## src/rtl/stack_mem_loader.sv

```systemverilog
// stack_mem_loader: unified program/data memory for the stack-machine core.
// - Combinational read port feeding the core's data_in.
// - Decodes the core's two-cycle store (0xFF marker, then address/data) into writes.
// - After reset, loads a byte-serial program image while holding the core in
//   reset, then releases it.
// Optional feature macro: STACK_MEM_WRITE_PROTECT_EN
//   When defined, core stores to words 0..PROT_LIMIT-1 are suppressed.
module stack_mem_loader #(
   parameter int         DEPTH      = 32,
   parameter logic [7:0] FILL       = 8'hFF,
   parameter int         PROT_LIMIT = 8
) (
   input  logic       clock,
   input  logic       reset,
   input  logic [7:0] cpu_addr,
   input  logic [7:0] cpu_wdata,
   output logic [7:0] cpu_rdata,
   output logic       cpu_reset,
   input  logic       load_valid,
   input  logic [7:0] load_data,
   input  logic       load_last,
   output logic       load_ready,
   input  logic       reload,
   output logic       running
);

   localparam int               PTR_W     = (DEPTH > 1) ? $clog2(DEPTH) : 1;
   localparam logic [8:0]       DEPTH_LIM = 9'(DEPTH);
   localparam logic [PTR_W-1:0] LAST_PTR  = PTR_W'(DEPTH - 1);

   // Parameter legality is checked at elaboration so a bad DEPTH or
   // PROT_LIMIT cannot silently produce a truncated address decode.
   if (DEPTH < 2 || DEPTH > 256 || PROT_LIMIT < 0 || PROT_LIMIT > 256) begin : g_bad_param
      $error("stack_mem_loader: DEPTH must be 2..256 and PROT_LIMIT 0..256");
   end

   typedef enum logic {LOAD, RUN}   top_state_t;
   typedef enum logic {IDLE, ARMED} wr_state_t;

   top_state_t       state, state_next;
   wr_state_t        wr_state, wr_next;
   logic [PTR_W-1:0] load_ptr, ptr_next;
   logic [7:0]       mem [DEPTH];

   logic             load_accept;
   logic             load_done;
   logic             addr_in_range;
   logic             addr_writable;
   logic             store_en;

   // Address decode uses the full 8-bit address so out-of-range never aliases.
   always_comb begin
      addr_in_range = ({1'b0, cpu_addr} < DEPTH_LIM);
`ifdef STACK_MEM_WRITE_PROTECT_EN
      addr_writable = addr_in_range && !({1'b0, cpu_addr} < 9'(PROT_LIMIT));
`else
      addr_writable = addr_in_range;
`endif
   end

   // Loader handshake and store qualification; reload drops an ARMED store.
   always_comb begin
      load_accept = (state == LOAD) && load_valid;
      load_done   = load_accept && (load_last || (load_ptr == LAST_PTR));
      store_en    = (state == RUN) && (wr_state == ARMED) && !reload && addr_writable;
   end

   // Zero-latency read path, valid in every state.
   always_comb begin
      // NOTE: default first so every path assigns the output and no latch is inferred.
      cpu_rdata = 8'h00;
      if (addr_in_range) begin
         cpu_rdata = mem[cpu_addr[PTR_W-1:0]];
      end
   end

   // Next-state and outputs for the top FSM, store decoder and load pointer.
   always_comb begin
      state_next = state;
      wr_next    = IDLE;
      ptr_next   = load_ptr;
      cpu_reset  = 1'b1;
      load_ready = 1'b1;
      running    = 1'b0;
      unique case (state)
         LOAD: begin
            if (load_accept) begin
               if (load_done) begin
                  state_next = RUN;
                  ptr_next   = '0;
               end else begin
                  ptr_next = load_ptr + 1'b1;
               end
            end
         end
         RUN: begin
            cpu_reset  = 1'b0;
            load_ready = 1'b0;
            running    = 1'b1;
            if (reload) begin
               state_next = LOAD;
               ptr_next   = '0;
            end else if (wr_state == IDLE && cpu_wdata == 8'hFF) begin
               wr_next = ARMED;
            end
         end
         default: state_next = LOAD;
      endcase
   end

   // State registers for the top FSM, store decoder and load pointer.
   always_ff @(posedge clock or posedge reset) begin
      if (reset) begin
         state    <= LOAD;
         wr_state <= IDLE;
         load_ptr <= '0;
      end else begin
         // NOTE: non-blocking assignments so every register samples pre-edge values.
         state    <= state_next;
         wr_state <= wr_next;
         load_ptr <= ptr_next;
      end
   end

   // Memory array: loader writes in LOAD, decoded core stores in RUN.
   always_ff @(posedge clock or posedge reset) begin
      if (reset) begin
         // NOTE: the memory is deliberately reset so unloaded words read as the NUL opcode.
         for (int i = 0; i < DEPTH; i++) begin
            mem[i] <= FILL;
         end
      end else if (load_accept) begin
         mem[load_ptr] <= load_data;
      end else if (store_en) begin
         mem[cpu_addr[PTR_W-1:0]] <= cpu_wdata;
      end
   end

endmodule

```

## config.mk

```make
export PLATFORM = asap7
export DESIGN_NAME = stack_mem_loader
export DESIGN_NICKNAME = d
export VERILOG_FILES = /design/src/rtl/stack_mem_loader.sv
export SDC_FILE = /design/constraint.sdc
export NUM_CORES = 1
export LEC_CHECK = 0
export BUFFER_PORTS_ARGS = -buffer_cell BUFx2_ASAP7_75t_R
export CAP_MARGIN = 25
export CELL_PAD_IN_SITES_DETAIL_PLACEMENT = 1
export CELL_PAD_IN_SITES_GLOBAL_PLACEMENT = 1
export CORE_MARGIN = 1
export CORE_UTILIZATION = 56
export CORNER = BC
export DETAILED_ROUTE_END_ITERATION = 12
export GPL_TIMING_DRIVEN = 0
export PLACE_DENSITY_LB_ADDON = 0.1
export SLEW_MARGIN = 20
export SYNTH_ARGS = -nofsm -noshare
export SYNTH_HDL_FRONTEND = slang
export SYNTH_SLANG_ARGS = --single-unit
```

## constraint.sdc

```tcl
# times in ps, capacitances in fF
create_clock -name clock -period 1565 [get_ports clock]
set_clock_uncertainty 20 [all_clocks]
set_input_delay 156.5 -clock clock [delete_from_list [all_inputs] [get_ports clock]]
set_output_delay 156.5 -clock clock [all_outputs]
set_load 10 [all_outputs]
```

==> flow_metrics.py, run 1 <==
metrics = {
    "worst_setup_path": {
        "r2r_slack_ps": 1254,
        "cp_max_fo": 10,
        "path_delay_family": "buffers and inverters",
        "crit_path_top_delay_cell": "OR5x1",
        "cp_common_cell": "BUFx2",
        "path_buf_inv": 4,
        "crit_arrival_ps": 403,
        "critical_path_class": "input pin to output pin",
        "crit_chain": "BUFx2 -> INVx1 -> BUFx2 -> AND4x1 -> AO33x2 -> OR5x1 -> OA31x2 -> BUFx2",
        "cp_data_required_time_ps": 1389,
        "crit_path_max_incr_delay_ps": 43,
        "cp-start-kind": "input pin",
        "end_kind": "output pin",
    },
    "logic_synthesis": {
        "yosys-top-cells-area": "DFFASRHQNx1 41%, NAND2x1 7.8%, AO221x1 7.6%",
        "synth_cell_types": 38,
        "synth-async-reset-ratio_pct": 100.0,
        "synth_flop_cell": "DFFASRHQNx1",
        "synth_top_area_cell": "DFFASRHQNx1",
        "ys_seq_area_share_pct": 40.65,
        "yosys_warnings": 1,
        "avgSynthCellArea_sq_um": 0.1386,
        "ys_ff_latch": 263,
        "syn-cell-area_sq_um": 245.3,
        "synth_top_area_share_pct": 40.65,
        "netlist_instances": 1770,
    },
    "detailed_routing": {
        "vias_per_cell": 9.977,
        "drt_iter0_markers": 981,
        "wl_m3_mm": 4.466,
        "drc": 0,
        "post_drt_wl_per_cell_um": 4.261,
        "wirelength_mm": 9.731,
        "wirelength_m2_mm": 2.401,
        "wl_m4_mm": 2.194,
        "vias": 22787,
        "ant_nets": 0,
        "firstDrtPassIters": 5,
    },
    "sta": {
        "finalHoldViolCount": 0,
        "fmax_mhz": 1726,
        "fin_crit_ps": 579.5,
        "tightest_slew_ps": 99.37,
        "report.final.setup_viol": 0,
        "slew_headroom_pct": 68.95,
        "final.setup.tns_ps": 0,
        "fin_crit_sh_pct": 37.03,
        "finalMaxSlewViolations": 0,
        "rsz0062_at_grt": "no",
        "hold_slack_ps": 28.79,
    },
    "cts": {
        "cts_resized": 0,
        "cts_tree": "done",
        "cts-root-buf": "BUFx4",
        "cts_buffer_depth": 3,
        "cts.sinks": 263,
        "hold_buffers": 0,
        "clk_pin_slew_worst_paths_ps": 12,
        "clock_latency_ps": 75,
        "cts-htree-levels": 2,
        "cts_setup_buffers": 0,
        "numCtsBuffers": 34,
    },
    "place": {
        "gp_congestion": 0.7161,
        "port_buffers": 32,
        "dp_hpwl_mm": 7.003,
    },
    "pwr": {
        "vdd_drop_max_v": 0.001366,
        "p_per_area_nw_per_um2": 2359,
        "p_total_uw": 648.9,
        "leakage_nw": 154.5,
    },
    "status": {
        "status": "finished, final reports clean",
    },
    "grt": {
        "overflow": 0,
        "grt_pass1_vias": 19589,
        "grt_pass1_wl_mm": 13.29,
        "grt_max_degree": 36,
        "track_usage_pct": 21.59,
    },
    "cells_and_area": {
        "diodes": 0,
        "area_delta_synth_final_pct": 12.18,
        "fin_nets": 2138,
        "nFillCells": 3172,
        "drive_gt1_share_pct": 26.85,
        "seq_area_sq_um": 99.70,
        "multi_input_area_sq_um": 124.4,
    },
    "floorplan": {
        "coreArea_sq_um": 434.5,
        "die-area_sq_um": 525.6,
        "fp.dieW_um": 22.93,
        "num_rows": 77,
        "start_util_pct": 56.45,
        "die_y_um": 22.93,
        "ios": 40,
    },
    "run": {
        "maxCapViolCount": 0,
    },
    "hold_path": {
        "hp-class": "flip-flop to flip-flop",
    },
}
state kept, by name, summed over array words and instances, names as in the netlist:
name and count:
mem 256, state 1, wr_state 1, load_ptr 5
power breakdown:
group          switching, mW  internal [mW]  total (mW)
logic                 0.0984         0.0628       0.161
clock network         0.0975          0.138       0.235
registers             0.0199          0.233       0.252
total                  0.216          0.433       0.649
placed cells by master (no fill, tap or decap), drive strengths merged, types with 4 or more instances in the layout:
cell / count
DFFASRHQN: 263
TIEHI: 263
BUF: 255
NAND2: 220
INV: 196
AO221: 128
OA21: 123
AO21: 106
AO32: 100
AND3: 93
OA211: 90
NOR2: 50
AND2: 49
AND4: 47
AND5: 28
AOI21: 25
AO22: 16
OR4: 15
AO222: 12
AO33: 12
OR3: 8
OR5: 8
OA31: 8
AOI22: 6
NOR3: 4
logic make-up (layout without fill, tap and decap cells):
kind of cell | count (synthesis) | in the layout | share of synthesized area, %
DFF | 263 | 263 | 40.65
AOI/OAI and AO/OA | 630 | 630 | 30.48
buffers and inverters | 353 | 451 | 8.626
xor gates and xnor gates | 1 | 1 | 0.06539
and+or+nand+nor | 522 | 522 | 20.16
other | 1 | 263 | 0.01783
cell type report:
| type | instances | share of cell area [%] |
|---|---|---|
| buffer | 158 | 4.584 |
| multi-input combinational | 1153 | 45.20 |
| clock inverter | 1 | 0.02650 |
| timing repair buffer | 41 | 1.897 |
| sequential | 263 | 36.24 |
| clock buffer | 56 | 3.122 |
| tie | 263 | 4.181 |
| tap | 154 | 1.632 |
| inverter | 195 | 3.116 |
synth_stat cells (all sizes together) (4+ instances only):
master and count:
AND2 49, AND3 93, AND4 47, AND5 28, AO21 106, AO22 16, AO221 128, AO222 12
AO32 100, AO33 12, AOI21 25, AOI22 6, BUF 158, DFFASRHQN 263, INV 195, NAND2 220
NOR2 50, NOR3 4, OA21 123, OA211 90, OA31 8, OR3 8, OR4 15, OR5 8
worst paths after layout:
| path | cells past startpoint | endpoint | from |
|---|---|---|---|
| worst min-delay path | 2 | mem[63]$_DFFE_PP1P_ | mem[63]$_DFFE_PP1P_ |
| worst min register to register | 2 | mem[63]$_DFFE_PP1P_ | mem[63]$_DFFE_PP1P_ |
| min in group asynchronous | 2 | mem[18]$_DFFE_PP1P_ | reset |
| worst max-delay path | 8 | cpu_rdata[4] | cpu_addr[3] |
| max in group asynchronous | 7 | mem[176]$_DFFE_PP1P_ | reset |
| worst max register to register | 8 | mem[17]$_DFFE_PP1P_ | state$_DFF_PP0_ |
worst reg2reg max path: stages (launching register included):
cell         delay [ps]
DFFASRHQNx1          58
BUFx6f               23
NOR3x1               20
AND2x2               27
BUFx3                30
BUFx4f               37
AOI21x1              38
AO221x1              25
OA21x2               16
through the flow:
stage / cells / setup slack (ps) / util (%) / cell area [sq um]
floorplan: 2032 / 416.6 / - / 256.7
global placement: 2218 / 178.0 / 60.66 / 263.5
detailed placement: 2227 / 995.8 / 61.33 / 266.5
CTS: 2284 / 995.7 / 63.32 / 275.1
global route: 2284 / 987.0 / 63.32 / 275.1
finish: 2284 / 985.5 / 63.32 / 275.1
layer usage:
metal | global-route usage (%) | vias up | share of wire, %
M5 | 7.762 | 56 | 6.0
M6 | 0.6697 | 8 | 0.72
M3 | 41.87 | 3084 | 46
M1 | - | 7006 | -
M2 | 43.90 | 12147 | 25
M4 | 12.83 | 486 | 23
M7 | 0.2553 | - | 0.17
Power figures use the tool's default switching activity.
==> run 2, diff against run 1 <==
--- a/config.mk
+++ b/config.mk
@@ -10,7 +10,7 @@
 export CELL_PAD_IN_SITES_DETAIL_PLACEMENT = 1
 export CELL_PAD_IN_SITES_GLOBAL_PLACEMENT = 1
 export CORE_MARGIN = 1
-export CORE_UTILIZATION = 56
+export CORE_UTILIZATION = 47
 export CORNER = BC
 export DETAILED_ROUTE_END_ITERATION = 12
 export GPL_TIMING_DRIVEN = 0
==> constraint.sdc (replaced) <==
# times in ps, capacitances in fF
create_clock -name clock -period 480 [get_ports clock]
set_clock_uncertainty 20 [all_clocks]
set_input_delay 48 -clock clock [delete_from_list [all_inputs] [get_ports clock]]
set_output_delay 48 -clock clock [all_outputs]
set_load 10 [all_outputs]
==> run 2 against run 1 <==
Net effect: first-iteration DRC count down 2.2%; clock power grew to 2.8 times the previous value; total power rose to 3.1 times the previous value; worst hold slack got worse by 28 ps; critical path depth did not move; sequential power rose to 3.3 times the previous value; routed wire length up 2.8%; via count down 1.4%; sequential share of layout area increased by 0.30 points; final cell count down 0.22%; die area up 17%; critical endpoint unchanged; largest power group unchanged; highest routed layer unchanged.
==> flow_metrics.py, run 2 (synthesized netlist as in run 1, its figures left out) <==
metrics = {
    "place": {
        "place_ws_ps": 125.7,
        "gp_congestion": 0.7207,
        "port_buffers": 32,
        "dp_hpwl_mm": 7.204,
    },
    "hold_path": {
        "holdPathStages": 4,
        "worstHoldEndpoint": "wr_state$_DFF_PP0_",
        "hold_start": "cpu_wdata[3]",
        "hp-class": "input pin to flip-flop",
    },
    "detailed_routing": {
        "post_drt_wl_per_cell_um": 4.391,
        "wirelength_mm": 10.01,
        "ant_nets": 0,
        "vias": 22464,
        "vias_per_cell": 9.857,
        "drt_iter0_markers": 959,
        "drc": 0,
        "firstDrtPassIters": 7,
    },
    "cts": {
        "clk_pin_slew_worst_paths_ps": 15,
        "cts-htree-levels": 1,
        "numCtsBuffers": 17,
        "clock_latency_ps": 68,
        "cts_buffer_depth": 3,
        "cts.sinks": 263,
        "cts-root-buf": "BUFx8",
        "cts_tree": "done",
        "cts_setup_buffers": 0,
    },
    "grt": {
        "grt_pass1_wl_mm": 13.46,
        "track_usage_pct": 18.93,
        "grt_pass1_vias": 18970,
        "grt_max_degree": 85,
        "overflow": 0,
    },
    "run": {
        "maxCapViolCount": 0,
    },
    "sta": {
        "hold_slack_ps": 0.6049,
        "finalWorstSetupSlack_ps": 118.2,
        "fin_crit_ps": 361.8,
        "finalHoldViolCount": 0,
        "fmax_mhz": 2764,
        "fin_crit_sh_pct": 75.38,
        "rsz0062_at_grt": "no",
        "finalMaxSlewViolations": 0,
        "tightest_slew_ps": 312.3,
        "slew_headroom_pct": 2.416,
        "report.final.setup_viol": 0,
    },
    "worst_setup_path": {
        "crit_arrival_ps": 294,
        "ff2ff_path_depth": 8,
        "r2r_slack_ps": 171,
        "end_kind": "output pin",
        "startpoint": "cpu_addr[3]",
        "cp_data_required_time_ps": 412,
        "r2r-start": "state$_DFF_PP0_",
        "critical_path_class": "input pin to output pin",
        "cp_max_fo": 10,
        "cp-start-kind": "input pin",
        "timing.rr.end": "mem[69]$_DFFE_PP1P_",
    },
    "cells_and_area": {
        "drive_gt1_share_pct": 26.20,
        "fin_nets": 2133,
        "area_delta_synth_final_pct": 11.27,
        "top_regs": "mem: 256 flops, load_ptr: 5 flops",
        "diodes": 0,
        "largest_reg_flops": 256,
        "top_register": "mem",
        "layout_common_cells": "263 x DFFASRHQNx1, 263 x TIEHIx1, 220 x NAND2x1, 193 x INVx1, 166 x BUFx2",
    },
    "pwr": {
        "p_clk_share_pct": 32.7,
        "vdd_drop_max_v": 0.002981,
        "leakage_nw": 152.4,
        "p_sw_uw": 694.4,
        "power_frac_comb_pct": 26.2,
        "p_per_area_nw_per_um2": 7329,
        "p_seq_share_pct": 41.1,
        "p_sw_share_pct": 34.72,
        "intPower_mw": 1.305,
    },
    "floorplan": {
        "num_rows": 84,
        "start_util_pct": 47.45,
        "fp.dieW_um": 24.84,
        "ios": 40,
        "die_y_um": 24.84,
        "coreArea_sq_um": 516.8,
        "die-area_sq_um": 617.2,
    },
    "status": {
        "status": "finished, final reports clean",
    },
}
run 2: area by class of cell:
| cell class | count | area (sq um) |
|---|---|---|
| Clock buffer | 23 | 5.919 |
| Fill cell | 3542 | 244.0 |
| Tie cell | 263 | 11.50 |
| Inverter | 195 | 8.690 |
| Timing Repair Buffer | 53 | 4.972 |
| Tap cell | 168 | 4.899 |
| Buffer | 158 | 12.61 |
| Multi-Input combinational cell | 1153 | 124.4 |
| Clock inverter | 3 | 0.2333 |
| Sequential cell | 263 | 99.70 |
run 2: worst max-delay path by stage:
stage	slack, ps	endpoint	cells after the start
2_1_floorplan	82	mem[0]$_DFFE_PP1P_	1
4_1_cts	126	cpu_rdata[4]	8
5_1_grt	118	cpu_rdata[4]	8
3_3_place_gp	-66	mem[180]$_DFFE_PP1P_	2
6_report	118	cpu_rdata[4]	8
3_5_place_dp	126	cpu_rdata[4]	8
run 2: repair_timing:
item / in CTS / in global routing
gates resized for setup: 0 / 0
endpoints found under the hold margin: 52 / 1
hold buffers: 16 / 1
run 2: power by group through the flow:
stage / Combinational, mW / Sequential (mW) / Clock [mW]
floorplan: 0.391 / 0.832 / 0
global placement: 0.491 / 0.840 / 0
detailed placement: 0.501 / 0.835 / 0
CTS: 0.507 / 0.821 / 0.650
global route: 0.533 / 0.825 / 0.674
finish: 0.524 / 0.821 / 0.654
run 2: metal layers:
| layer | part of all wire (%) | routed length (um) | vias up | global-route usage [%] |
|---|---|---|---|---|
| M7 | 0.16 | 16 | - | 0.2635 |
| M6 | 0.090 | 9 | 2 | 0 |
| M5 | 5.9 | 595 | 16 | 6.662 |
| M4 | 19 | 1922 | 379 | 9.418 |
| M3 | 46 | 4555 | 2634 | 36.73 |
| M2 | 29 | 2908 | 12451 | 40.49 |
| M1 | - | - | 6982 | - |
run 2: critical path, stage by stage:
cell and delay, ps:
BUFx2 17, INVx1 23, BUFx2 33, AND4x1 33, AO33x2 41, OR5x1 43
OA31x2 21, BUFx2 26
run 2: stage by stage:
| stage | setup TNS, ps | instances | util [%] | cell area, sq um | total power, mW |
|---|---|---|---|---|---|
| 2_1_floorplan | 0 | 2032 | - | 256.7 | 1.223 |
| 6_report | 0 | 2279 | 52.80 | 272.9 | 2.000 |
| 4_1_cts | 0 | 2277 | 52.72 | 272.5 | 1.978 |
| 3_5_place_dp | 0 | 2235 | 51.31 | 265.2 | 1.336 |
| 3_3_place_gp | -6158 | 2232 | 51.07 | 264.0 | 1.331 |
| 5_1_grt | 0 | 2279 | 52.80 | 272.9 | 2.033 |
==> run 3, diff against run 2 <==
--- a/config.mk
+++ b/config.mk
@@ -5,12 +5,13 @@
 export SDC_FILE = /design/constraint.sdc
 export NUM_CORES = 1
 export LEC_CHECK = 0
+export ABC_AREA = 1
 export BUFFER_PORTS_ARGS = -buffer_cell BUFx2_ASAP7_75t_R
 export CAP_MARGIN = 25
 export CELL_PAD_IN_SITES_DETAIL_PLACEMENT = 1
 export CELL_PAD_IN_SITES_GLOBAL_PLACEMENT = 1
 export CORE_MARGIN = 1
-export CORE_UTILIZATION = 47
+export CORE_UTILIZATION = 52
 export CORNER = BC
 export DETAILED_ROUTE_END_ITERATION = 12
 export GPL_TIMING_DRIVEN = 0
==> constraint.sdc (replaced) <==
# times in ps, capacitances in fF
create_clock -name clock -period 335 [get_ports clock]
set_clock_uncertainty 20 [all_clocks]
set_input_delay 33.5 -clock clock [delete_from_list [all_inputs] [get_ports clock]]
set_output_delay 33.5 -clock clock [all_outputs]
set_load 10 [all_outputs]
==> run 3 against run 2 <==
Net effect: sequential cell count did not move; combinational power is 130% higher; worst setup slack worse by 110 ps; global-route usage is 1.6 points lower; critical path depth increased by 3; die area up 14%; final area up 26%; core utilization increased by 4.9 points; non-clock buffer count rose by 11; highest routed layer is now M6.
==> flow_metrics.py, run 3 <==
metrics = {
    "sta": {
        "hold_slack_ps": 4.180,
        "finalWorstSetupSlack_ps": 8.602,
        "fmax_mhz": 3064,
        "slew_headroom_pct": 21.72,
        "finalMaxSlewViolations": 0,
        "rsz0062_at_grt": "no",
        "finalHoldViolCount": 0,
        "fin_crit_ps": 326.4,
        "report.final.setup_viol": 0,
        "tightest_slew_ps": 250.5,
        "fin_crit_sh_pct": 97.43,
    },
    "hold_path": {
        "hp-class": "input pin to asynchronous set/reset pin",
    },
    "cells_and_area": {
        "multi_input_area_sq_um": 186.4,
        "top_regs": "mem: 256 flops, load_ptr: 5 flops",
        "seq_area_sq_um": 99.70,
        "top_register": "mem",
        "final_common_cell": "NAND2x1",
        "area_delta_synth_final_pct": 9.806,
        "postLayoutCoreUtil_pct": 57.68,
        "largest_reg_flops": 256,
        "nFillCells": 4331,
        "drive_gt1_share_pct": 17.57,
        "diodes": 0,
        "layout_common_cells": "513 x NAND2x1, 318 x OAI21x1, 271 x INVx1, 263 x DFFASRHQNx1, 263 x TIEHIx1",
        "fin_nets": 2752,
    },
    "logic_synthesis": {
        "synth_compound_area_share_pct": 28.20,
        "yosys-top-cells-area": "DFFASRHQNx1 32%, NAND2x1 14%, OAI21x1 12%",
        "ys_ff_latch": 263,
        "netlist_instances": 2366,
        "synth_comb_area_leader": "simple AND/OR/NAND/NOR gates",
        "synth_top_area_cell": "DFFASRHQNx1",
        "yosys.area_share.adder_pct": 0,
        "synth_flop_cell": "DFFASRHQNx1",
        "synth_cell_types": 34,
        "synth_top_area_share_pct": 31.93,
        "syn-cell-area_sq_um": 312.2,
        "ys_seq_area_share_pct": 31.93,
        "avgSynthCellArea_sq_um": 0.1320,
        "synth.most_common_cell": "NAND2x1",
        "yosys_warnings": 1,
        "yosys.area_share.simple_pct": 31.40,
        "synth.top_cells.by_count": "513 x NAND2x1, 318 x OAI21x1, 272 x INVx1",
        "synth_xor_area_share_pct": 0.1027,
        "synth-async-reset-ratio_pct": 100.0,
    },
    "place": {
        "gp_congestion": 0.6608,
        "port_buffers": 24,
        "dp_hpwl_mm": 7.630,
        "place_ws_ps": 14.39,
    },
    "grt": {
        "overflow": 0,
        "track_usage_pct": 17.32,
        "grt_pass1_vias": 21533,
        "grt_max_degree": 87,
        "grt_pass1_wl_mm": 14.35,
    },
    "worst_setup_path": {
        "cp-start-kind": "input pin",
        "crit_arrival_ps": 273,
        "end_kind": "output pin",
        "cp_max_fo": 10,
        "cp_data_required_time_ps": 282,
        "critical_path_class": "input pin to output pin",
    },
    "detailed_routing": {
        "drt_iter0_markers": 363,
        "wirelength_mm": 10.26,
        "vias": 24424,
        "wirelength_m2_mm": 3.363,
        "vias_per_cell": 8.387,
        "drc": 0,
        "wl_m3_mm": 5.096,
        "firstDrtPassIters": 4,
        "wl_m4_mm": 1.543,
        "topRoutingLayerUsed": "M6",
        "post_drt_wl_per_cell_um": 3.523,
        "ant_nets": 0,
    },
    "floorplan": {
        "fp.dieW_um": 26.50,
        "die_y_um": 26.50,
        "coreArea_sq_um": 594.4,
        "start_util_pct": 52.53,
        "ios": 40,
        "die-area_sq_um": 702.4,
        "num_rows": 90,
    },
    "cts": {
        "cts-root-buf": "BUFx8",
        "cts.sinks": 263,
        "cts_buffer_depth": 3,
        "numCtsBuffers": 17,
        "cts-htree-levels": 1,
        "cts_tree": "done",
        "cts_resized": 0,
        "clock_latency_ps": 68,
        "clk_pin_slew_worst_paths_ps": 14,
    },
    "pwr": {
        "vdd_drop_max_v": 0.004518,
        "leakage_nw": 195.9,
        "p_per_area_nw_per_um2": 9728,
    },
    "run": {
        "maxCapViolCount": 0,
    },
    "status": {
        "status": "finished, final reports clean",
    },
}
==> run 3: cell count changes after synthesis, sizes merged, moves of 100 or more <==
cell	delta
NAND3	+136
AOI21	+128
AOI22	+120
OAI21	+315
INV	+115
NAND2	+353
AO21	-104
AO221	-128
AO32	-100
==> run 3: path summary, 6_finish.rpt <==
kind                                          start              endpoint  slack, ps  depth (start not counted)
worst max-delay path                    cpu_addr[0]          cpu_rdata[5]          9                         11
worst min-delay path                          reset  mem[127]$_DFFE_PP1P_          4                          6
worst max register to register      state$_DFF_PP0_   mem[71]$_DFFE_PP1P_         17                         10
worst min register to register  mem[13]$_DFFE_PP1P_   mem[13]$_DFFE_PP1P_         18                          1
max in group asynchronous                     reset    mem[6]$_DFFE_PP1P_        134                          7
min in group clock                     load_data[6]  mem[126]$_DFFE_PP1P_          7                          5
==> run 3: cell type report <==
type | instances | area share (%)
Buffer | 146 | 3.445
Multi-Input combinational cell | 1646 | 54.37
Clock buffer | 26 | 1.977
Clock inverter | 2 | 0.04678
Timing Repair Buffer | 76 | 1.990
Sequential cell | 263 | 29.08
Inverter | 310 | 4.206
Tie cell | 263 | 3.355
Tap cell | 180 | 1.531
==> run 3: cells by family after synthesis <==
kind of cell / count (synthesis)
DFF: 263
other: 1
AOI/OAI and AO/OA: 709
buffers and inverters: 456
and+or+nand+nor: 935
xor gates and xnor gates: 2
==> run 3: worst max-delay path, cell delays in order <==
cell,delay (ps)
BUFx4f,14
BUFx2,26
BUFx2,30
BUFx2,38
NAND2x1,21
AOI21x1,13
OAI21x1,15
NAND2x1,16
NOR2x1,12
AOI21x1,9
BUFx2,29
==> run 3: repair_timing <==
item                       CTS  global route
setup buffers                0             4
hold buffers                44             0
hold endpoints to repair   106             0
setup endpoints to repair    0             2
==> run 3: routing by layer <==
metal	up-vias	GRT usage (%)
M5	12	2.498
M1	8196	-
M6	0	0.2752
M3	2005	35.98
M7	-	0
M2	14027	39.21
M4	184	6.472
==> run 3: per-stage QoR <==
stage | setup TNS (ps) | cells | area [sq um] | power [mW]
5_1_grt | 0 | 2912 | 342.8 | 3.401
3_5_place_dp | 0 | 2835 | 332.0 | 2.276
3_3_place_gp | -15800 | 2832 | 330.7 | 2.262
2_1_floorplan | 0 | 2628 | 323.7 | 2.076
6_report | 0 | 2912 | 342.8 | 3.335
4_1_cts | 0 | 2907 | 342.2 | 3.298
==> run 3: power by group <==
group	switching [mW]	internal, mW
clock	0.453	0.569
combinational	0.859	0.338
sequential	0.0939	1.02
